This run uses the ASAP7 PDK with modified .lib files. The gates' delay, capacitance and power values were changed, so the results differ from those of the original ASAP7. The other PDK files (.lef, .gds, wire RC) are unchanged.

--- src/rtl/fx_gain_scheduler.sv ---
`default_nettype none
// ============================================================================
//  Module   : fx_gain_scheduler
//  Function : Per-frame stereo gain/mute stage sharing one signed 16x16
//             multiplier across both channels; gain updates at frame start.
//  Revision : 1.0 - initial release
// ============================================================================
module fx_gain_scheduler #(
    parameter int          FRAC_BITS    = 14,
    parameter logic [15:0] DEFAULT_GAIN = 16'h4000
) (
    input  logic        clk,
    input  logic        rst_n,
    input  logic        VALID,
    input  logic [15:0] left_in,
    input  logic [15:0] right_in,
    input  logic        mute,
    input  logic        gain_wr,
    input  logic [15:0] gain_data,
    output logic        gain_ack,
    input  logic        clr_ovr,
    output logic [15:0] left_out,
    output logic [15:0] right_out,
    output logic        out_vld,
    output logic        busy,
    output logic        overrun
);

    typedef enum logic [1:0] {
        ST_IDLE  = 2'd0,
        ST_MUL_L = 2'd1,
        ST_MUL_R = 2'd2,
        ST_OUT   = 2'd3
    } state_t;

    state_t             r_state;
    state_t             w_next_state;

    logic signed [15:0] r_l_s;
    logic signed [15:0] r_r_s;
    logic signed [15:0] r_eff_gain;
    logic signed [15:0] r_l_res;
    logic signed [31:0] r_prod;
    logic        [15:0] r_active_gain;
    logic        [15:0] r_pending_gain;
    logic               r_pending;

    logic               w_start;
    logic signed [15:0] w_mul_a;
    logic signed [31:0] w_prod;
    logic signed [15:0] w_sat;

    // Floor shift (arithmetic) then clamp to the signed 16-bit range.
    function automatic logic signed [15:0] sat(input logic signed [31:0] p);
        logic signed [31:0] s;
        s = p >>> FRAC_BITS;
        if (s > 32'sd32767)
            return 16'sh7FFF;
        else if (s < -32'sd32768)
            return 16'sh8000;
        else
            return s[15:0];
    endfunction

    assign w_start = (r_state == ST_IDLE) && VALID;
    assign busy    = (r_state != ST_IDLE);
    assign w_mul_a = (r_state == ST_MUL_L) ? r_l_s : r_r_s;
    assign w_prod  = 32'(w_mul_a) * 32'(r_eff_gain);
    assign w_sat   = sat(r_prod);

    always_ff @(posedge clk) begin
        if (!rst_n)
            r_state <= ST_IDLE;
        else
            r_state <= w_next_state;
    end

    always_comb begin
        w_next_state = r_state;
        case (r_state)
            ST_IDLE:  if (VALID) w_next_state = ST_MUL_L;
            ST_MUL_L: w_next_state = ST_MUL_R;
            ST_MUL_R: w_next_state = ST_OUT;
            ST_OUT:   w_next_state = ST_IDLE;
            default:  w_next_state = ST_IDLE;
        endcase
    end

    always_ff @(posedge clk) begin
        if (!rst_n) begin
            r_l_s          <= '0;
            r_r_s          <= '0;
            r_eff_gain     <= '0;
            r_l_res        <= '0;
            r_prod         <= '0;
            r_active_gain  <= DEFAULT_GAIN;
            r_pending_gain <= '0;
            r_pending      <= 1'b0;
            gain_ack       <= 1'b0;
            left_out       <= '0;
            right_out      <= '0;
            out_vld        <= 1'b0;
            overrun        <= 1'b0;
        end else begin
            gain_ack <= 1'b0;
            out_vld  <= 1'b0;

            if (w_start) begin
                r_l_s      <= left_in;
                r_r_s      <= right_in;
                r_eff_gain <= mute ? 16'sd0
                            : (r_pending ? r_pending_gain : r_active_gain);
                if (r_pending) begin
                    r_active_gain <= r_pending_gain;
                    r_pending     <= 1'b0;
                    gain_ack      <= 1'b1;
                end
            end

            // A write on the frame-start edge stays pending for the next frame.
            if (gain_wr) begin
                r_pending_gain <= gain_data;
                r_pending      <= 1'b1;
            end

            if (VALID && busy)
                overrun <= 1'b1;
            else if (clr_ovr)
                overrun <= 1'b0;

            case (r_state)
                ST_MUL_L: r_prod <= w_prod;
                ST_MUL_R: begin
                    r_l_res <= w_sat;
                    r_prod  <= w_prod;
                end
                ST_OUT: begin
                    left_out  <= r_l_res;
                    right_out <= w_sat;
                    out_vld   <= 1'b1;
                end
                default: ;
            endcase
        end
    end

endmodule
`default_nettype wire

--- config.mk ---
export PLATFORM = asap7
export DESIGN_NAME = fx_gain_scheduler
export DESIGN_NICKNAME = d
export VERILOG_FILES = /design/src/rtl/fx_gain_scheduler.sv
export SDC_FILE = /design/constraint.sdc
export NUM_CORES = 1
export LEC_CHECK = 0
export ABC_AREA = 1
export ABC_CLOCK_PERIOD_IN_PS = 3180
export BUFFER_PORTS_ARGS = -buffer_cell BUFx2_ASAP7_75t_R
export CAP_MARGIN = 30
export CORE_ASPECT_RATIO = 2
export CORE_MARGIN = 1.2
export CORE_UTILIZATION = 60
export CORNER = WC
export CTS_CLUSTER_DIAMETER = 40
export DETAILED_ROUTE_END_ITERATION = 8
export GPL_TIMING_DRIVEN = 0
export PLACE_DENSITY = 0.8
export SLEW_MARGIN = 20
export SYNTH_ARGS = -nofsm -noshare
export SYNTH_HDL_FRONTEND = slang
export SYNTH_SLANG_ARGS = --single-unit
export WC_NLDM_LIB_FILES = /design/modified/asap7sc7p5t_AO_RVT_SS_nldm_211120.lib /design/modified/asap7sc7p5t_INVBUF_RVT_SS_nldm_220122.lib /design/modified/asap7sc7p5t_OA_RVT_SS_nldm_211120.lib /design/modified/asap7sc7p5t_SIMPLE_RVT_SS_nldm_211120.lib /design/modified/asap7sc7p5t_SEQ_RVT_SS_nldm_220123.lib
--- constraint.sdc ---
# times in ps, capacitances in fF
create_clock -name clk -period 3180 [get_ports clk]
set_input_delay 477 -clock clk [delete_from_list [all_inputs] [get_ports clk]]
set_output_delay 477 -clock clk [all_outputs]
set_load 1 [all_outputs]
--- asap7_excerpts/config.mk ---
# Excerpt of asap7/config.mk
# A value set with ?= is a default, which the design's own settings replace.
export DONT_USE_CELLS          = *x1p*_ASAP7* *xp*_ASAP7*
export DONT_USE_CELLS          += SDF* ICG*
export IO_PLACER_H             ?= M4
export IO_PLACER_V             ?= M5
export PLACE_DENSITY ?= 0.60
export MIN_ROUTING_LAYER       ?= M2
export MIN_CLK_ROUTING_LAYER   ?= M4
export MAX_ROUTING_LAYER       ?= M7
--- asap7_excerpts/tech.lef ---
# Excerpt of asap7/lef/asap7_tech_1x_201209.lef
LAYER M1
  TYPE ROUTING ;
  DIRECTION VERTICAL ;
  PITCH 0.036 ;
  WIDTH 0.018 ;
END M1
LAYER M2
  TYPE ROUTING ;
  DIRECTION HORIZONTAL ;
  WIDTH 0.018 ;
  PITCH 0.045 0.036 ;
END M2
LAYER M3
  TYPE ROUTING ;
  DIRECTION VERTICAL ;
  PITCH 0.036 ;
  WIDTH 0.018 ;
END M3
LAYER M4
  TYPE ROUTING ;
  DIRECTION HORIZONTAL ;
  PITCH 0.048 ;
  WIDTH 0.024 ;
END M4
LAYER M5
  TYPE ROUTING ;
  DIRECTION VERTICAL ;
  PITCH 0.048 ;
  WIDTH 0.024 ;
END M5
LAYER M6
  TYPE ROUTING ;
  DIRECTION HORIZONTAL ;
  PITCH 0.064 ;
  WIDTH 0.032 ;
END M6
LAYER M7
  TYPE ROUTING ;
  DIRECTION VERTICAL ;
  PITCH 0.064 ;
  WIDTH 0.032 ;
  TYPE ROUTING ;
  DIRECTION VERTICAL ;
END M7
# Excerpt of asap7/lef/asap7sc7p5t_28_R_1x_220121a.lef
SITE asap7sc7p5t
  CLASS CORE ;
  SIZE 0.054 BY 0.270 ;
END asap7sc7p5t
--- asap7_excerpts/setRC.tcl ---
# Excerpt of asap7/setRC.tcl
# kohm/um and fF/um, for estimates until the routed wires are extracted.
set_layer_rc -layer M2 -resistance 4.62311E-02 -capacitance 1.84542E-01
set_layer_rc -layer M3 -resistance 3.63251E-02 -capacitance 1.53955E-01
set_layer_rc -layer M4 -resistance 2.03083E-02 -capacitance 1.89434E-01
set_layer_rc -layer M5 -resistance 1.93005E-02 -capacitance 1.71593E-01
set_layer_rc -layer M6 -resistance 1.18619E-02 -capacitance 1.76146E-01
set_layer_rc -layer M7 -resistance 1.25311E-02 -capacitance 1.47030E-01
set_wire_rc -signal -resistance 3.23151E-02 -capacitance 1.73323E-01
set_wire_rc -clock -resistance 5.13971E-02 -capacitance 1.44549E-01
--- asap7_excerpts/modified/cells.lib ---
/* Modified .lib (not the original ASAP7 values) */
/* An excerpt, not the whole library; the values are the modified ones that the flow read. It holds,
   for a selection of cell families, the type with the most instances after synthesis of run 1. Some
   cells of the worst setup path after layout of run 1 are included. Some of that path's arcs have
   their delay table, with only the index points near the path's slews and loads. Of an arc's
   conditions, only those that set its delay on the path are kept. Further tables are examples, with
   their first few index points only. Units and nominal conditions, the same in each file, are given
   once. Other cells, attributes and tables are omitted. */
/* /design/modified/asap7sc7p5t_AO_RVT_SS_nldm_211120.lib (modified) */
library (asap7sc7p5t_AO_RVT_SS_nldm_211120) {
  delay_model : table_lookup;
  capacitive_load_unit (1,ff);
  leakage_power_unit : "1pW";
  time_unit : "1ps";
  voltage_unit : "1V";
  input_threshold_pct_fall : 50;
  input_threshold_pct_rise : 50;
  nom_voltage : 0.63;
  output_threshold_pct_fall : 50;
  output_threshold_pct_rise : 50;
  slew_lower_threshold_pct_fall : 10;
  slew_lower_threshold_pct_rise : 10;
  slew_upper_threshold_pct_fall : 90;
  slew_upper_threshold_pct_rise : 90;
  lu_table_template (delay_template_7x7_x1) {
    variable_1 : input_net_transition;
    variable_2 : total_output_net_capacitance;
  }
  cell (AO21x1_ASAP7_75t_R) {
    area : 0.08748;
    leakage_power () {
      value : 1228.59;
    }
    pin (Y) {
      direction : output;
      function : "(A1 * A2) + (B)";
    }
    pin (A1) {
      direction : input;
      capacitance : 0.766614;
    }
    pin (A2) {
      direction : input;
      capacitance : 0.787095;
    }
    pin (B) {
      direction : input;
      capacitance : 0.78842;
    }
  }
  cell (AO221x1_ASAP7_75t_R) {
    area : 0.1458;
    pin (Y) {
      direction : output;
      function : "(A1 * A2) + (B1 * B2) + (C)";
      timing () {
        related_pin : "B2";
        timing_sense : positive_unate;
        timing_type : combinational;
        when : "(A1 * !A2 * B1 * !C)";
        cell_rise (delay_template_7x7_x1) {
          index_1 ("10, 20, 40");
          index_2 ("2.88, 5.76, 11.52");
          values ( \
            "49.1954, 67.5825, 103.478", \
            "51.5718, 69.953, 105.853", \
            "56.3702, 74.7873, 110.699" \
          );
        }
      }
    }
    pin (A1) {
      direction : input;
      capacitance : 0.651361;
    }
    pin (A2) {
      direction : input;
      capacitance : 0.602955;
    }
    pin (B1) {
      direction : input;
      capacitance : 0.720647;
    }
    pin (B2) {
      direction : input;
      capacitance : 0.672081;
    }
    pin (C) {
      direction : input;
      capacitance : 0.667364;
    }
  }
}
/* /design/modified/asap7sc7p5t_INVBUF_RVT_SS_nldm_220122.lib (modified) */
library (asap7sc7p5t_INVBUF_RVT_SS_nldm_211120) {
  lu_table_template (delay_template_7x7_x1) {
    variable_1 : input_net_transition;
    variable_2 : total_output_net_capacitance;
  }
  cell (BUFx2_ASAP7_75t_R) {
    area : 0.0729;
    leakage_power () {
      value : 2055.63;
    }
    pin (Y) {
      direction : output;
      function : "A";
      timing () {
        related_pin : "A";
        timing_sense : positive_unate;
        timing_type : combinational;
        cell_rise (delay_template_7x7_x1) {
          index_1 ("10, 20, 40, 80, 160");
          index_2 ("5.76, 11.52, 23.04");
          values ( \
            "36.2444, 52.7564, 85.2183", \
            "39.4591, 55.9064, 88.4673", \
            "45.4735, 61.8469, 94.4161", \
            "54.6848, 71.1737, 103.636", \
            "67.3963, 83.9846, 116.44" \
          );
        }
      }
    }
    pin (A) {
      direction : input;
      capacitance : 0.56728;
    }
  }
  cell (INVx1_ASAP7_75t_R) {
    area : 0.04374;
    leakage_power () {
      value : 756.659;
    }
    pin (Y) {
      direction : output;
      function : "!A";
    }
    pin (A) {
      direction : input;
      capacitance : 0.648218;
    }
  }
  cell (INVx3_ASAP7_75t_R) {
    area : 0.0729;
    pin (Y) {
      direction : output;
      function : "!A";
      timing () {
        related_pin : "A";
        timing_sense : negative_unate;
        timing_type : combinational;
        cell_rise (delay_template_7x7_x1) {
          index_1 ("40, 80, 160");
          index_2 ("2.88, 5.76, 11.52");
          values ( \
            "12.1108, 16.537, 23.4805", \
            "16.0406, 22.2923, 31.3444", \
            "21.1702, 29.8243, 42.5131" \
          );
        }
      }
    }
    pin (A) {
      direction : input;
      capacitance : 1.83923;
    }
  }
}
/* /design/modified/asap7sc7p5t_OA_RVT_SS_nldm_211120.lib (modified) */
library (asap7sc7p5t_OA_RVT_SS_nldm_211120) {
  lu_table_template (delay_template_7x7_x1) {
    variable_1 : input_net_transition;
    variable_2 : total_output_net_capacitance;
  }
  cell (OA21x2_ASAP7_75t_R) {
    area : 0.10206;
    leakage_power () {
      value : 1796.89;
    }
    pin (Y) {
      direction : output;
      function : "(A1 * B) + (A2 * B)";
      timing () {
        related_pin : "A2";
        timing_sense : positive_unate;
        timing_type : combinational;
        cell_rise (delay_template_7x7_x1) {
          index_1 ("40, 80, 160");
          index_2 ("1.44, 2.88, 5.76");
          values ( \
            "39.9294, 45.536, 55.405", \
            "49.5003, 55.2072, 65.2867", \
            "62.756, 68.545, 78.9129" \
          );
        }
      }
    }
    pin (A1) {
      direction : input;
      capacitance : 0.507875;
    }
    pin (A2) {
      direction : input;
      capacitance : 0.537495;
    }
    pin (B) {
      direction : input;
      capacitance : 0.526292;
    }
  }
}
/* /design/modified/asap7sc7p5t_SIMPLE_RVT_SS_nldm_211120.lib (modified) */
library (asap7sc7p5t_SIMPLE_RVT_SS_nldm_211120) {
  lu_table_template (delay_template_7x7_x1) {
    variable_1 : input_net_transition;
    variable_2 : total_output_net_capacitance;
  }
  power_lut_template (power_template_7x7_x1) {
    variable_1 : input_transition_time;
    variable_2 : total_output_net_capacitance;
  }
  cell (AND2x2_ASAP7_75t_R) {
    area : 0.08748;
    leakage_power () {
      value : 2664.98;
    }
    pin (Y) {
      direction : output;
      function : "(A * B)";
      timing () {
        related_pin : "B";
        timing_sense : positive_unate;
        timing_type : combinational;
        cell_fall (delay_template_7x7_x1) {
          index_1 ("5, 10, 20");
          index_2 ("1.44, 2.88");
          values ( \
            "17.6575, 20.5795", \
            "18.6827, 21.5987", \
            "20.8993, 23.8138" \
          );
        }
      }
    }
    pin (A) {
      direction : input;
      capacitance : 0.483296;
    }
    pin (B) {
      direction : input;
      capacitance : 0.529619;
    }
  }
  cell (FAx1_ASAP7_75t_R) {
    area : 0.20412;
    leakage_power () {
      value : 3333.92;
    }
    pin (CON) {
      direction : output;
      function : "(!A * !B) + (!A * !CI) + (!B * !CI)";
      timing () {
        related_pin : "B";
        timing_sense : negative_unate;
        timing_type : combinational;
        when : "(!A * CI)";
        cell_rise (delay_template_7x7_x1) {
          index_1 ("10, 20, 40, 80");
          index_2 ("1.44, 2.88");
          values ( \
            "30.3183, 43.6979", \
            "32.2866, 45.9234", \
            "36.6009, 50.047", \
            "45.6673, 59.0833" \
          );
        }
      }
      internal_power () {
        related_pin : "CI";
        when : "(!A * B)";
        rise_power (power_template_7x7_x1) {
          index_1 ("5, 10, 20");
          index_2 ("0.72, 1.44");
          values ( \
            "0.183715, 0.184369", \
            "0.182595, 0.183725", \
            "0.17975, 0.181158" \
          );
        }
      }
    }
    pin (SN) {
      direction : output;
      function : "(A * B * !CI) + (A * !B * CI) + (!A * B * CI) + (!A * !B * !CI)";
    }
    pin (A) {
      direction : input;
      capacitance : 2.23629;
    }
    pin (B) {
      direction : input;
      capacitance : 2.44689;
    }
    pin (CI) {
      direction : input;
      capacitance : 1.85681;
    }
  }
  cell (NAND2x1_ASAP7_75t_R) {
    area : 0.08748;
    leakage_power () {
      value : 866.915;
    }
    pin (Y) {
      direction : output;
      function : "(!A) + (!B)";
      timing () {
        related_pin : "A";
        timing_sense : negative_unate;
        timing_type : combinational;
        cell_rise (delay_template_7x7_x1) {
          index_1 ("5, 10, 20");
          index_2 ("0.72, 1.44, 2.88");
          values ( \
            "12.077, 15.9064, 23.4039", \
            "13.4035, 17.2658, 24.7945", \
            "16.2578, 20.0966, 27.6255" \
          );
        }
      }
    }
    pin (A) {
      direction : input;
      capacitance : 1.23012;
    }
    pin (B) {
      direction : input;
      capacitance : 1.22951;
    }
  }
  cell (NOR2x1_ASAP7_75t_R) {
    area : 0.08748;
    leakage_power () {
      value : 987.347;
    }
    pin (Y) {
      direction : output;
      function : "(!A * !B)";
      internal_power () {
        related_pin : "B";
        rise_power (power_template_7x7_x1) {
          index_1 ("5, 10, 20");
          index_2 ("0.72, 1.44");
          values ( \
            "0.205922, 0.208919", \
            "0.200401, 0.203996", \
            "0.195947, 0.198872" \
          );
        }
      }
    }
    pin (A) {
      direction : input;
      capacitance : 1.00602;
    }
    pin (B) {
      direction : input;
      capacitance : 1.02255;
    }
  }
  cell (NOR2x2_ASAP7_75t_R) {
    area : 0.1458;
    pin (Y) {
      direction : output;
      function : "(!A * !B)";
      timing () {
        related_pin : "A";
        timing_sense : negative_unate;
        timing_type : combinational;
        cell_fall (delay_template_7x7_x1) {
          index_1 ("40, 80, 160");
          index_2 ("5.76, 11.52");
          values ( \
            "24.0299, 33.3567", \
            "32.8722, 43.8705", \
            "45.7555, 60.4767" \
          );
        }
      }
    }
    pin (A) {
      direction : input;
      capacitance : 1.93684;
    }
    pin (B) {
      direction : input;
      capacitance : 2.06213;
    }
  }
  cell (OR3x1_ASAP7_75t_R) {
    area : 0.08748;
    leakage_power () {
      value : 889.288;
    }
    pin (Y) {
      direction : output;
      function : "(A) + (B) + (C)";
      timing () {
        related_pin : "A";
        timing_sense : positive_unate;
        timing_type : combinational;
        cell_rise (delay_template_7x7_x1) {
          index_1 ("5, 10, 20");
          index_2 ("0.72, 1.44, 2.88");
          values ( \
            "14.6306, 18.3371, 25.4394", \
            "15.957, 19.6816, 26.8174", \
            "18.6021, 22.307, 29.3617" \
          );
        }
      }
    }
    pin (A) {
      direction : input;
      capacitance : 0.593113;
    }
    pin (B) {
      direction : input;
      capacitance : 0.551775;
    }
    pin (C) {
      direction : input;
      capacitance : 0.552338;
    }
  }
  cell (XOR2x2_ASAP7_75t_R) {
    area : 0.16038;
    leakage_power () {
      value : 2304.07;
    }
    pin (Y) {
      direction : output;
      function : "(A * !B) + (!A * B)";
      timing () {
        related_pin : "A";
        timing_sense : positive_unate;
        timing_type : combinational;
        when : "!B";
        cell_rise (delay_template_7x7_x1) {
          index_1 ("5, 10, 20");
          index_2 ("1.44, 2.88");
          values ( \
            "34.0164, 40.3038", \
            "35.5164, 41.7903", \
            "38.1002, 44.3739" \
          );
        }
      }
    }
    pin (A) {
      direction : input;
      capacitance : 1.25394;
    }
    pin (B) {
      direction : input;
      capacitance : 1.33371;
    }
  }
}
/* /design/modified/asap7sc7p5t_SEQ_RVT_SS_nldm_220123.lib (modified) */
library (asap7sc7p5t_SEQ_RVT_SS_nldm_220123) {
  lu_table_template (delay_template_7x7) {
    variable_1 : input_net_transition;
    variable_2 : total_output_net_capacitance;
  }
  power_lut_template (passive_power_template_7x1) {
    variable_1 : input_transition_time;
  }
  cell (DFFHQNx1_ASAP7_75t_R) {
    area : 0.2916;
    leakage_power () {
      value : 4753.84;
    }
    pin (QN) {
      direction : output;
      function : "IQN";
      timing () {
        related_pin : "CLK";
        timing_sense : non_unate;
        timing_type : rising_edge;
        cell_rise (delay_template_7x7) {
          index_1 ("20, 40");
          index_2 ("2.88, 5.76, 11.52, 23.04");
          values ( \
            "55.7698, 68.2282, 90.6446, 134.272", \
            "59.7806, 72.2366, 94.6561, 138.291" \
          );
        }
      }
    }
    pin (CLK) {
      direction : input;
      capacitance : 0.643159;
      internal_power () {
        when : "(!D * !QN)";
        fall_power (passive_power_template_7x1) {
          index_1 ("5, 10, 20");
          values ( \
            "0.473867, 0.471659, 0.467357" \
          );
        }
      }
    }
    pin (D) {
      direction : input;
      capacitance : 0.755605;
    }
    ff (IQN,IQNN) {
      clocked_on : "CLK";
      next_state : "!D";
    }
  }
}
(results with the modified .lib)
Yosys cells after proc, flatten, opt, wreduce, memory -nomap -nowiden
Cells that the tools add are included.
- word-level logic and storage cells: 42
- output and inout port bits: 36
- register bits after elaboration: 166
- equal/unequal tests: 4
- magnitude comparators: 2
- $mul: 1
- mux-type cells: 13
- reduce and logical (&&, ||, !) cells: 8
- operators by type and width (operator ; number):
    two-way mux 16 bit ; 5
    multiplier 16 x 16 -> 32 bit ; 1
    > comparator 18 x 16 -> 1 bit (second input constant) ; 1
    < comparator 18 x 16 -> 1 bit (second input constant) ; 1
    one-hot mux 2 bit (4 select lines) ; 1
    two-way mux 1 bit ; 6
    nonzero test 2 bit ; 3
    equality test 2 bit (second input constant) ; 2
    equality test 2 x 1 -> 1 bit (second input constant) ; 1
    logical AND 1 bit ; 2
    zero test 2 bit ; 1
    two-way mux 2 bit ; 1
    inequality test 2 bit (second input constant) ; 1
    AND reduction 2 bit ; 1
    OR reduction 2 bit ; 1

Depth between registers and ports, before layout
Gate-level depths: netlist of run 1.
- depth after elaboration: 4
- depth in mapped cells: 36
- mapped depth without buffers: 34

Worst setup path before layout of run 1
No wires, ideal clock.
- kind: reg2reg
- from: register r_state[0]
- to: register r_prod[27]
- arrival: 1099.8 ps
- stages on the path, launching flop included: 30
- buffers on the path: 2
- clock period less this slack: 1117.1 ps
- setup slack: 2062.9 ps
- cells stage by stage: DFFHQNx1 > NOR2x2 > INVx3 > BUFx2 > AO21x1 > BUFx2 > NOR2x1 > FAx1 > INVx1 > FAx1 > FAx1 > FAx1 > INVx1 > FAx1 > INVx1 > FAx1 > XOR2x2 > AND2x2 > AND3x1 > AO221x1 > OA21x2 > NOR2x2 > NOR2x1 > NOR2x2 > NOR2x1 > NOR2x1 > AND2x2 > NOR3x1 > NOR2x1 > NOR2x1
- word-level cells in the longest chain between the ends: 3
- elaborated cells on any way between the ends: 5
- those cells by class: mul: 1; eq/ne: 2; mux: 1; reduce/logical: 1
- ends and longest elaborated chain (element ; line ; RTL):
    start, declared ; 36 ; state_t r_state;
    start signal, assigned ; 75 ; r_state <= w_next_state;
    equality test 2 x 1 -> 1 bit ; 67, 131 ;
    two-way mux 16 bit ; 67 ; assign w_mul_a = (r_state == ST_MUL_L) ? r_l_s : r_r_s;
    multiplier 16 x 16 -> 32 bit ; 68 ; assign w_prod = 32'(w_mul_a) * 32'(r_eff_gain);
    end signal, assigned ; 132 ; ST_MUL_L: r_prod <= w_prod;
    end signal, assigned ; 135 ; r_prod <= w_prod;
    end, declared ; 43 ; logic signed [31:0] r_prod;
Parallel ways exist; a longest one is shown, timed or not.
A chain may end at the register's enable or synchronous reset.

Worst setup path after layout of run 1
- from: register r_state[0]
- to: register r_prod[29]
Same word-level chain as after synthesis.

Use of the excerpt's cells after synthesis of run 1
- cells by type (library cell ; number ; total area (um2)):
    INVx1 ; 493 ; 21.564
    NOR2x1 ; 344 ; 30.093
    FAx1 ; 231 ; 47.152
    DFFHQNx1 ; 152 ; 44.323
    OA21x2 ; 151 ; 15.411
    AND2x2 ; 134 ; 11.722
    BUFx2 ; 103 ; 7.509
    XOR2x2 ; 100 ; 16.038
    AO21x1 ; 75 ; 6.561
    NAND2x1 ; 68 ; 5.949
    NOR2x2 ; 9 ; 1.312
    OR3x1 ; 8 ; 0.700
    AO221x1 ; 6 ; 0.875
    INVx3 ; 1 ; 0.073
    types not in the excerpt (23) ; 192 ; 23.736
    all cells ; 2067 ; 233.018

Cell delays on the worst setup path of the routed design of run 1
Loads are pin plus wire capacitance. Wire resistance can move a delay away from a plain table lookup.
- kind: reg2reg
- launch clock arrival: 108.2 ps
- arc by arc (library cell ; timing arc ; transitions ; input wire delay (ps) ; input slew (ps) ; load capacitance (fF) ; arc delay (ps)):
    DFFHQNx1 ; CLK->QN ; rise->rise ; 0.0 ; 23.6 ; 7.44 ; 74.9
    NOR2x2 ; A->Y ; rise->fall ; 1.1 ; 73.7 ; 10.54 ; 40.0
    INVx3 ; A->Y ; fall->rise ; 0.3 ; 49.3 ; 4.19 ; 15.1
    BUFx2 ; A->Y ; rise->rise ; 0.2 ; 18.7 ; 10.07 ; 50.2
    AO21x1 ; A2->Y ; rise->rise ; 0.9 ; 71.6 ; 8.61 ; 88.4
    BUFx2 ; A->Y ; rise->rise ; 2.1 ; 131.4 ; 13.81 ; 83.6
    NOR2x1 ; B->Y ; rise->fall ; 0.4 ; 98.3 ; 2.50 ; 31.6
    FAx1 ; B->CON ; fall->rise ; 0.1 ; 35.4 ; 2.73 ; 47.6
    FAx1 ; CON->SN ; rise->fall ; 0.0 ; 77.4 ; 0.79 ; 23.2
    INVx1 ; A->Y ; fall->rise ; 0.1 ; 32.1 ; 2.28 ; 16.4
    FAx1 ; A->SN ; rise->fall ; 0.1 ; 22.4 ; 2.46 ; 82.9
    FAx1 ; A->SN ; fall->fall ; 0.2 ; 87.1 ; 2.36 ; 92.3
    [... 7 more ...] ; - ; - ; - ; - ; - ; -
    AND3x1 ; A->Y ; rise->rise ; 0.1 ; 11.6 ; 0.83 ; 21.6
    AO221x1 ; B2->Y ; rise->rise ; 0.1 ; 13.3 ; 2.94 ; 50.2
    OA21x2 ; A2->Y ; rise->rise ; 0.4 ; 50.6 ; 2.29 ; 45.6
    NOR2x2 ; B->Y ; rise->fall ; 0.3 ; 25.1 ; 4.85 ; 17.1
    NOR2x1 ; B->Y ; fall->rise ; 1.0 ; 24.9 ; 2.27 ; 18.7
    NOR2x2 ; B->Y ; rise->fall ; 0.2 ; 27.7 ; 4.37 ; 17.1
    NOR2x1 ; B->Y ; fall->rise ; 0.5 ; 24.7 ; 1.15 ; 13.7
    NOR2x1 ; B->Y ; rise->fall ; 0.1 ; 17.5 ; 1.63 ; 12.9
    AND2x2 ; B->Y ; fall->fall ; 0.1 ; 17.9 ; 1.28 ; 20.1
    NOR2x1 ; A->Y ; fall->rise ; 0.1 ; 9.0 ; 1.88 ; 15.1
    NOR2x1 ; B->Y ; rise->fall ; 0.3 ; 25.6 ; 1.17 ; 13.0
    NOR2x1 ; B->Y ; fall->rise ; 0.1 ; 14.4 ; 0.87 ; 10.6
- arrival: 1356.6 ps
- data required time: 3269.2 ps
- setup slack: 1912.6 ps

(results with the modified .lib)
==> impl_results.md, run 1 <==
* Yosys warning total at 1
* H-tree depth at 4
* Worst Max-Slew Pin Slew at 158 ps
* PD cells at 615 nW/µm²
* Most frequent cells in the layout: INVx1 (493), NOR2x1 (344), FAx1 (231)
* Post-Synthesis Cells at 2067
* Avg WL per Cell at 2.06 µm
* Cell mode on critical path: NOR2x1
* Root Buffer: BUFx8
* Clock latency on the worst-skew pair at 109 ps
* Count of final hold-check violations at 0
* Clock Skews at 10.3 ps
* Multi-input logic area at 159 µm²
* Final setup fails at 0
* Hold_buf cts at 0
* # fillers at 2042
* Port Buf Inserts at 88
* Part of the cycle the worst path needs at 39.9%
* Synthesized area at 233 µm²
* Yosys cell types at 37
* Crit path time final at 1267 ps
* GRT Util Overall at 12.5%
* Area of the core at 382 µm²
* Finished Layout Cells at 2393
* Synthesized net count at 2352
* WL M4 at 389 µm
* Post-CTS Setup Repair Bufs at 0
* Clk buf depth at 2
* Ports at 90
* Clk pin slew, worst setup/hold paths at 24 ps
* Max_cap viols at 0
* DR WL M3 at 2990 µm
* Post_cts resized at 0
* M2 wire length at 1170 µm
* DR iter-0 viols at 258
* RSZ-0062 raised after global routing: no
* Sequential element share of the synthesized area at 19.0%
* Layout Area Growth over Synthesis at 9.83%
* Final Wtd Congestion at 0.697
* Syn Area/Cell at 0.113 µm²
* Starting Density at 61.0%
* Die width at 16.3 µm
* WP data required at 3269 ps
* Worst Setup Start Kind: flop
* Num rows at 102
* Slowest stage cell, crit path: FAx1
* Chip height at 30.3 µm
* Number of global-route vias before repair at 16.2k
* Layout cell share with drive strength beyond 1 at 30.4%
* Arrival time at the worst endpoint at 1357 ps
* Setup TNS at 0 ps
* DRC violations left at 0
* Worst setup EP type: flop
* DR vias/cell at 6.56
* Routed Antenna Nets at 0
* Via count at 15.7k
* Placed cells at 2359
* Peak supply drop at 538 µV
* FMAX at 789 MHz
* Setup CP Type: flop to flop
* Critical path fanouts, max at 10
* Number of synthesized register bits at 152
* Total Wirelength at 4920 µm
* CTS tree: done
* HP Class: flop to flop
* Die area at 494 µm²
* Worst rel slew slack at 50.5%
* Antenna cell count at 0
* Clock sink count at 152
* Pre-antenna DRT Iters at 4
* CTS Buf Count at 17
* P_leak at 3.49 µW
* GRT overflow at 0
* Largest net degree at the start of global routing at 17
* Util after Layout at 67.0%
* Status: finished, final reports clean
* DPL Wire Length at 4340 µm
* First-pass GRT wire length at 7850 µm
* Commonest non-fill, non-tap cell in the layout: INVx1
* Layout net count at 2461
* Hold_ws at 46.9 ps
* Reg area at 44.3 µm²
* Slowest stage delay, CP at 92 ps
* Max Slew Vio Count at 0
## stage by stage
step	setup WS (ps)	area, µm²	power (µW)
floorplan	2063	233	89.0
global placement	1930	245	95.0
detailed placement	1918	245	95.5
CTS	1911	256	158
global route	1868	256	161
finish	1913	256	157
## cell type report
class,count,area share [%]
Multi-Input combinational cell,1314,62.2
Sequential cell,152,17.3
Inverter,495,8.48
Buffer,106,3.06
Timing Repair Buffer,90,2.60
Clock buffer,20,2.50
Tap cell,204,2.32
Clock inverter,12,1.53
## final timing paths
check                           cells past startpoint        from     endpoint  slack (ps)
worst max-delay path                               29  r_state[0]   r_prod[29]        1913
worst min-delay path                                1  r_prod[31]  r_l_res[15]          47
worst max register to register                     29  r_state[0]   r_prod[29]        1913
worst min register to register                      1  r_prod[31]  r_l_res[15]          47
## cell usage after synthesis, drive strengths merged
library cell,n,area share [%]
AND4,1,0.044
AO21,77,2.9
XNOR2,9,0.63
DFFHQN,152,19
INV,495,9.3
AOI22,2,0.13
AOI21,41,2.1
XOR2,101,7.0
AO221,6,0.38
FA,231,20
AO22,18,1.0
NAND2,68,2.6
OA22,1,0.063
OA21,151,6.6
NOR3,22,1.6
OR3,8,0.30
AND2,136,5.2
OAI21,24,1.2
BUF,106,3.4
MAJ,7,0.39
OA211,18,0.90
AOI211,1,0.075
AO32,7,0.35
AND3,32,1.3
NOR2,353,13
## power by group
group | total [µW] | leakage (µW) | internal (µW) | switching [µW]
clock network | 63.1 | 0.189 | 33.1 | 29.8
registers | 53.5 | 0.610 | 51.0 | 1.87
logic | 40.8 | 2.69 | 11.7 | 26.4
## cells by family (layout without fill, tap and decap cells)
family	count (synthesis)	after routing	share of synthesized area [%]
flip-flops	152	152	19.0
XOR/XNOR	110	110	7.59
AO/OA/AOI/OAI	346	346	15.7
AND/OR/NAND/NOR	620	620	24.4
buffers and inverters	601	723	12.7
adder cells (fa/ha/maj)	238	238	20.6
## state kept, by name, summed over array words and instances (netlist names)
register        flops
r_r_s              16
r_eff_gain         16
r_l_s              16
r_state             2
out_vld             1
r_l_res            16
gain_ack            1
overrun             1
r_active_gain      16
right_out          16
r_prod             18
r_pending           1
r_pending_gain     16
left_out           16
## layer usage
| metal | vias to the layer above | global-route usage, % | part of all wire, % |
|---|---|---|---|
| M1 | 5845 | - | - |
| M7 | - | 1.23 | 1.3 |
| M5 | 26 | 5.06 | 6.0 |
| M3 | 857 | 31.8 | 61 |
| M6 | 19 | 0.0256 | 0.12 |
| M4 | 217 | 2.34 | 7.9 |
| M2 | 8738 | 19.3 | 24 |
## critical path, delay by kind of cell, from the launching register on
family | cells | cell delay [ps]
XOR/XNOR | 1 | 88
buffers and inverters | 6 | 201
AO/OA/AOI/OAI | 3 | 184
adder cells (fa/ha/maj) | 6 | 435
flip-flops | 1 | 75
AND/OR/NAND/NOR | 13 | 255
No activity file was read; power rests on OpenSTA's default activity.
==> inputs of run 2 (changes only) <==
--- a/config.mk
+++ b/config.mk
@@ -6,7 +6,7 @@
 export NUM_CORES = 1
 export LEC_CHECK = 0
 export ABC_AREA = 1
-export ABC_CLOCK_PERIOD_IN_PS = 3180
+export ABC_CLOCK_PERIOD_IN_PS = 1180
 export BUFFER_PORTS_ARGS = -buffer_cell BUFx2_ASAP7_75t_R
 export CAP_MARGIN = 30
 export CORE_ASPECT_RATIO = 2
==> constraint.sdc (replaced) <==
# times in ps, capacitances in fF
create_clock -name clk -period 1180 [get_ports clk]
set_input_delay 177 -clock clk [delete_from_list [all_inputs] [get_ports clk]]
set_output_delay 177 -clock clk [all_outputs]
set_load 1 [all_outputs]
(results with the modified .lib)
==> impl_results.md, run 2 (synthesis results as in run 1) <==
* Count of final hold-check violations at 0 (unchanged)
* WP data required at 1269 ps (was 3269 ps)
* Util after Layout at 67.4% (was 67.0%)
* Root Buffer: BUFx8 (unchanged)
* Worst Max-Slew Pin Slew at 159 ps (was 158 ps)
* Clk pin slew, worst setup/hold paths at 20 ps (was 24 ps)
* Number of global-route vias before repair at 16.2k (about the same)
* Area of the core at 382 µm² (unchanged)
* Clk buf depth at 2 (unchanged)
* Clock sink count at 152 (unchanged)
* Largest reg by FF count: r_prod (unchanged)
* Worst rel slew slack at 50.2% (was 50.5%)
* Worst Setup Start Kind: flop (unchanged)
* Pre-antenna DRT Iters at 4 (unchanged)
* Clock latency on the worst-skew pair at 109 ps (about the same)
* H-tree depth at 4 (unchanged)
* Chip height at 30.3 µm (unchanged)
* Die width at 16.3 µm (unchanged)
* Slowest stage delay, CP at 85 ps (was 92 ps)
* Routed Antenna Nets at 0 (unchanged)
* Layout cell share with drive strength beyond 1 at 31.4% (was 30.4%)
* Layout net count at 2480 (was 2461)
* Final instance area at 258 µm² (was 256 µm²)
* Total Wirelength at 4920 µm (about the same)
* Worst setup EP type: flop (unchanged)
* Port Buf Inserts at 88 (unchanged)
* HP Class: flop to flop (unchanged)
* Slowest stage cell, crit path: FAx1 (unchanged)
* First-pass GRT wire length at 7850 µm (about the same)
* Final setup fails at 0 (unchanged)
* Dpl cell area at 245 µm² (unchanged)
* Max_cap viols at 0 (unchanged)
* GRT overflow at 0 (unchanged)
* GRT Util Overall at 12.5% (about the same)
* Largest register FFs at 18 (unchanged)
* DRC violations left at 0 (unchanged)
* PD cells at 1630 nW/µm² (was 615 nW/µm²)
* Largest net degree at the start of global routing at 17 (unchanged)
* Most frequent cells in the layout: INVx1 (492), NOR2x1 (344), FAx1 (231) (was INVx1 (493), NOR2x1 (344), FAx1 (231))
* Ports at 90 (unchanged)
* Antenna cell count at 0 (unchanged)
* Num rows at 102 (unchanged)
* CTS Buf Count at 17 (unchanged)
* Peak supply drop at 1420 µV (was 538 µV)
* Avg WL per Cell at 2.04 µm (was 2.06 µm)
* Setup CP Type: flop to flop (unchanged)
* CTS tree: done (unchanged)
* Commonest non-fill, non-tap cell in the layout: INVx1 (unchanged)
* Part of the cycle the worst path needs at 96.6% (was 39.9%)
* Arrival time at the worst endpoint at 1228 ps (was 1357 ps)
* Status: finished, final reports clean (unchanged)
* Layout Area Growth over Synthesis at 10.6% (was 9.83%)
* Final Wtd Congestion at 0.697 (unchanged)
* Crit path time final at 1139 ps (was 1267 ps)
* DPL Wire Length at 4340 µm (unchanged)
* Die area at 494 µm² (unchanged)
* Starting Density at 61.0% (unchanged)
* DR WL M3 at 3000 µm (was 2990 µm)
* P_leak at 3.53 µW (was 3.49 µW)
* Clock Skews at 10.7 ps (was 10.3 ps)
* Via count at 15.7k (about the same)
* DR vias/cell at 6.52 (was 6.56)
* Critical path fanouts, max at 10 (unchanged)
* M2 wire length at 1160 µm (was 1170 µm)
* WL M4 at 395 µm (was 389 µm)
* Max Slew Vio Count at 0 (unchanged)
* DR iter-0 viols at 291 (was 258)
* FMAX at 878 MHz (was 789 MHz)
[run 2: cell count changes in the layout (fill, tap and decap cells not counted)]
cell      delta
AO21x1       -7
AO21x2       +7
BUFx2        +6
BUFx3       +12
BUFx4f       +2
BUFx6f       -1
DFFHQNx1     -1
DFFHQNx2     +1
INVx1        -1
INVx2        +1
[run 2: final timing paths]
check	startpoint	end	slack (ps)	depth (start not counted)
worst max-delay path	r_state[1]	r_prod[27]	41	31
worst min-delay path	r_prod[31]	r_l_res[15]	47	1
worst max register to register	r_state[1]	r_prod[27]	41	31
worst min register to register	r_prod[31]	r_l_res[15]	47	1
[run 2: layout make-up]
class / count / area [µm²]
clock buffer: 20 / 6.39
multi-input combinational: 1314 / 159
timing repair buffer: 110 / 8.14
inverter: 495 / 21.7
sequential: 152 / 44.3
buffer: 105 / 7.92
tap: 204 / 5.95
fill: 2019 / 125
clock inverter: 12 / 3.92
[run 2: metal layers]
layer  GRT usage [%]  share of wire, %  vias up
M1                 -                 -     5883
M2              19.3                24     8725
M3              31.8                61      873
M4              2.34               8.0      200
M5              4.97               5.9       26
M6            0.0256             0.061       22
M7              1.33               1.3        -
[run 2: what timing repair did]
action,in CTS,in global routing
setup endpoints to repair,13,11
pin swaps,5,14
resized for setup,9,9
hold buffers,0,0
setup buffers,6,16
[run 2: critical path, delay by kind of cell, from the launching register on]
family          cells  cell delay [ps]
buf+inv             8              239
flops               1               62
fa+ha+maj           6              331
xor+xnor            1               59
compound gates      3              174
simple gates       13              237
[run 2: per-stage QoR]
step,power [µW],hold WS [ps],TNS (ps),instances,setup WS (ps)
CTS,419,47.2,0,2396,0.178
detailed placement,252,54.7,-554,2359,-82.5
floorplan,234,52.7,0,2067,62.9
global route,430,51.0,-0.985,2412,-0.985
global placement,251,53.3,-434,2359,-70.4
finish,421,47.2,0,2412,40.6
[run 2: where the power goes]
| group | leakage, µW | switching (µW) | internal [µW] |
|---|---|---|---|
| Combinational | 2.73 | 71.8 | 33.5 |
| Sequential | 0.611 | 5.05 | 138 |
| Clock | 0.189 | 80.3 | 89.2 |
| Total | 3.53 | 157 | 260 |
==> inputs of run 3 (changes only) <==
--- a/config.mk
+++ b/config.mk
@@ -5,8 +5,7 @@
 export SDC_FILE = /design/constraint.sdc
 export NUM_CORES = 1
 export LEC_CHECK = 0
-export ABC_AREA = 1
-export ABC_CLOCK_PERIOD_IN_PS = 1180
+export ABC_CLOCK_PERIOD_IN_PS = 1240
 export BUFFER_PORTS_ARGS = -buffer_cell BUFx2_ASAP7_75t_R
 export CAP_MARGIN = 30
 export CORE_ASPECT_RATIO = 2
==> constraint.sdc (replaced) <==
# times in ps, capacitances in fF
create_clock -name clk -period 1240 [get_ports clk]
set_input_delay 186 -clock clk [delete_from_list [all_inputs] [get_ports clk]]
set_output_delay 186 -clock clk [all_outputs]
set_load 1 [all_outputs]
(results with the modified .lib)
==> impl_results.md, run 3 <==
* Count of final hold-check violations at 0 (unchanged)
* FMAX at 817 MHz (was 878 MHz)
* Via count at 16.8k (was 15.7k)
* H-tree depth at 4 (unchanged)
* CTS tree: done (unchanged)
* Slowest stage cell, crit path: FAx1 (unchanged)
* GRT Util Overall at 13.7% (was 12.5%)
* Layout Area Growth over Synthesis at 13.1% (was 10.6%)
* Critical path fanouts, max at 10 (unchanged)
* Hold_buf cts at 0 (unchanged)
* Post-Synthesis Cells at 2090 (was 2067)
* Chip height at 30.5 µm (was 30.3 µm)
* Worst Max-Slew Pin Slew at 162 ps (was 159 ps)
* PD cells at 1940 nW/µm² (was 1630 nW/µm²)
* Routed Antenna Nets at 0 (unchanged)
* Worst setup EP type: flop (unchanged)
* Total Wirelength at 5550 µm (was 4920 µm)
* Peak supply drop at 1130 µV (was 1420 µV)
* Synthesized net count at 2375 (was 2352)
* Port Buf Inserts at 89 (was 88)
* Syn Area/Cell at 0.114 µm² (was 0.113 µm²)
* Worst Hold Launch: r_prod[29] (was r_prod[31])
* Util after Layout at 69.1% (was 67.4%)
* Leading area contributor after synthesis: FAx1 (unchanged)
* Crit path time final at 1223 ps (was 1139 ps)
* Part of the cycle the worst path needs at 98.6% (was 96.6%)
* Arrival time at the worst endpoint at 1312 ps (was 1228 ps)
* Clk pin slew, worst setup/hold paths at 22 ps (was 20 ps)
* # fillers at 1902 (was 2019)
* Clock sink count at 152 (unchanged)
* Avg WL per Cell at 2.23 µm (was 2.04 µm)
* Die width at 16.5 µm (was 16.3 µm)
* Layout cell share with drive strength beyond 1 at 41.1% (was 31.4%)
* Final setup fails at 0 (unchanged)
* Clk buf depth at 2 (unchanged)
* Worst r2r dst: r_prod[28] (was r_prod[27])
* Ports at 90 (unchanged)
* P_leak at 3.64 µW (was 3.53 µW)
* Slowest stage delay, CP at 88 ps (was 85 ps)
* First-pass GRT wire length at 8560 µm (was 7850 µm)
* Clock latency on the worst-skew pair at 110 ps (was 109 ps)
* Status: finished, final reports clean (unchanged)
* Area of the core at 389 µm² (was 382 µm²)
* Reg2reg path depth at 23 (was 31)
* WHS Path Cells at 2 (was 1)
* Sequential element share of the synthesized area at 18.7% (was 19.0%)
* Antenna cell count at 0 (unchanged)
* Yosys cell types at 37 (unchanged)
* HP Class: flop to flop (unchanged)
* Die area at 503 µm² (was 494 µm²)
* Worst Path Buf+Inv at 4 (was 8)
* Starting Density at 61.1% (was 61.0%)
* Max_cap viols at 0 (unchanged)
* DPL Wire Length at 4530 µm (was 4340 µm)
* Pre-antenna DRT Iters at 6 (was 4)
* Setup CP Type: flop to flop (unchanged)
* DR vias/cell at 6.76 (was 6.52)
* Final Wtd Congestion at 0.658 (was 0.697)
* Max Slew Vio Count at 0 (unchanged)
* DRC violations left at 0 (unchanged)
* Final WS setup at 16.7 ps (was 40.6 ps)
* Top FF cell, synth: DFFHQNx1 (unchanged)
* Clock Skews at 10.8 ps (was 10.7 ps)
* Synthesized area at 238 µm² (was 233 µm²)
* RSZ-0062 raised after global routing: yes
* Hold_ws at 70.2 ps (was 47.2 ps)
* Worst Setup Start Kind: flop (unchanged)
* Most frequent cells in the layout: INVx1 (414), BUFx2 (354), FAx1 (231) (was INVx1 (492), NOR2x1 (344), FAx1 (231))
* Largest register FFs at 18 (unchanged)
* Root Buffer: BUFx8 (unchanged)
* WP data required at 1329 ps (was 1269 ps)
* Largest net degree at the start of global routing at 19 (was 17)
* Largest reg by FF count: r_prod (unchanged)
* DP Worst Slack at -167 ps (was -82.5 ps)
* Share of flip-flops with an asynchronous set or reset at 0% (unchanged)
* Yosys warning total at 1 (unchanged)
* Reg-to-Reg Start: r_state[0] (was r_state[1])
* Commonest non-fill, non-tap cell in the layout: INVx1 (unchanged)
* Family with the most delay on the worst path: XOR/XNOR gates (was adder cells)
* Share of the synthesized area in the top cell type at 19.9% (was 20.2%)
* Commonest cells post-synth: INVx1 (415), BUFx2 (234), FAx1 (231) (was INVx1 (493), NOR2x1 (344), FAx1 (231))
* CP cell instances: BUFx2 > BUFx2 > OR3x1 > AND2x2 > BUFx2 > NOR2x1 > XNOR2x2 > XNOR2x2 > FAx1 > XOR2x2 > XNOR2x2 > XOR2x2 > FAx1 > OA22x2 > AND3x1 > OA21x2 > OA31x2 > MAJx2 > BUFx3 > OA211x2 > AO221x1 > XOR2x2 > AOI21x1
* DR iter-0 viols at 391 (was 291)
* Worst Hold End: r_prod[29] (was r_l_res[15])
* GRT overflow at 0 (unchanged)
* Power Total at 520 µW (was 421 µW)
* Most common cell in the synthesized netlist: INVx1 (unchanged)
* Number of synthesized register bits at 152 (unchanged)
* Layout net count at 2557 (was 2480)
* R2R Setup Slk at 17 ps (was 41 ps)
* Worst rel slew slack at 49.5% (was 50.2%)
* CTS Buf Count at 17 (unchanged)
* Synth top area cells: FAx1 (20%), DFFHQNx1 (19%), INVx1 (7.6%) (was FAx1 (20%), DFFHQNx1 (19%), NOR2x1 (13%))
* Worst path depth at 23 (was 31)
* Num rows at 103 (was 102)
* Number of global-route vias before repair at 17.2k (was 16.2k)
==> run 3: per-stage QoR <==
step	cells	instance area, µm²	setup TNS, ps
finish	2491	269	0
detailed placement	2385	250	-1524
global route	2491	269	-20.9
global placement	2385	250	-1282
CTS	2459	266	0
floorplan	2090	238	0
==> run 3: layout make-up <==
class                           count  area, µm²  area share [%]
Buffer                            240       19.5            7.27
Inverter                          417       18.3            6.83
Clock buffer                       17       5.31            1.98
Sequential cell                   152       44.3            16.5
Timing Repair Buffer              164       12.6            4.70
Tap cell                          206       6.01            2.24
Multi-Input combinational cell   1280        157            58.5
Clock inverter                     15       5.39            2.01
==> run 3: tightest hold or removal path: cells and delay by family (launching register included) <==
family	cells	cell delay (ps)
flip-flops	1	49
AND/OR/NAND/NOR	2	32
==> run 3: cell families (layout without fill, tap and decap cells) <==
family                   Yosys count  after routing  share of synthesized area, %
XOR/XNOR                         127            127                          8.59
AND/OR/NAND/NOR                  599            599                          22.2
buffers and inverters            658            853                          15.3
flip-flops                       152            152                          18.7
adder cells (fa/ha/maj)          270            270                          22.0
AO/OA/AOI/OAI                    284            284                          13.2
==> run 3: timing repair <==
action | in CTS | in global routing
setup buffers | 44 | 32
setup endpoints to repair | 17 | 10
pin swaps | 31 | 34
resized for setup | 40 | 18
==> run 3: worst max-delay path by stage <==
stage / startpoint / end / slack, ps
final: r_state[0] / r_prod[28] / 17
after global routing: r_state[1] / r_prod[28] / -13
after CTS: r_state[1] / r_prod[28] / 2
after global placement: r_state[1] / r_prod[30] / -152
after floorplan: r_state[0] / r_prod[30] / 1
after detailed placement: r_state[1] / r_prod[30] / -167
==> run 3: where the power goes <==
part | switching (µW) | internal [µW]
combinational | 135 | 80.0
sequential | 8.35 | 135
clock | 85.0 | 73.7
==> run 3: metal layers <==
metal / vias to the layer above / wire, µm / GRT usage [%]
M2: 9376 / 1240 / 19.9
M7: - / 107 / 1.99
M4: 275 / 476 / 3.19
M3: 999 / 3250 / 33.9
M6: 28 / 11 / 0.0759
M5: 32 / 471 / 7.38
M1: 6130 / - / -
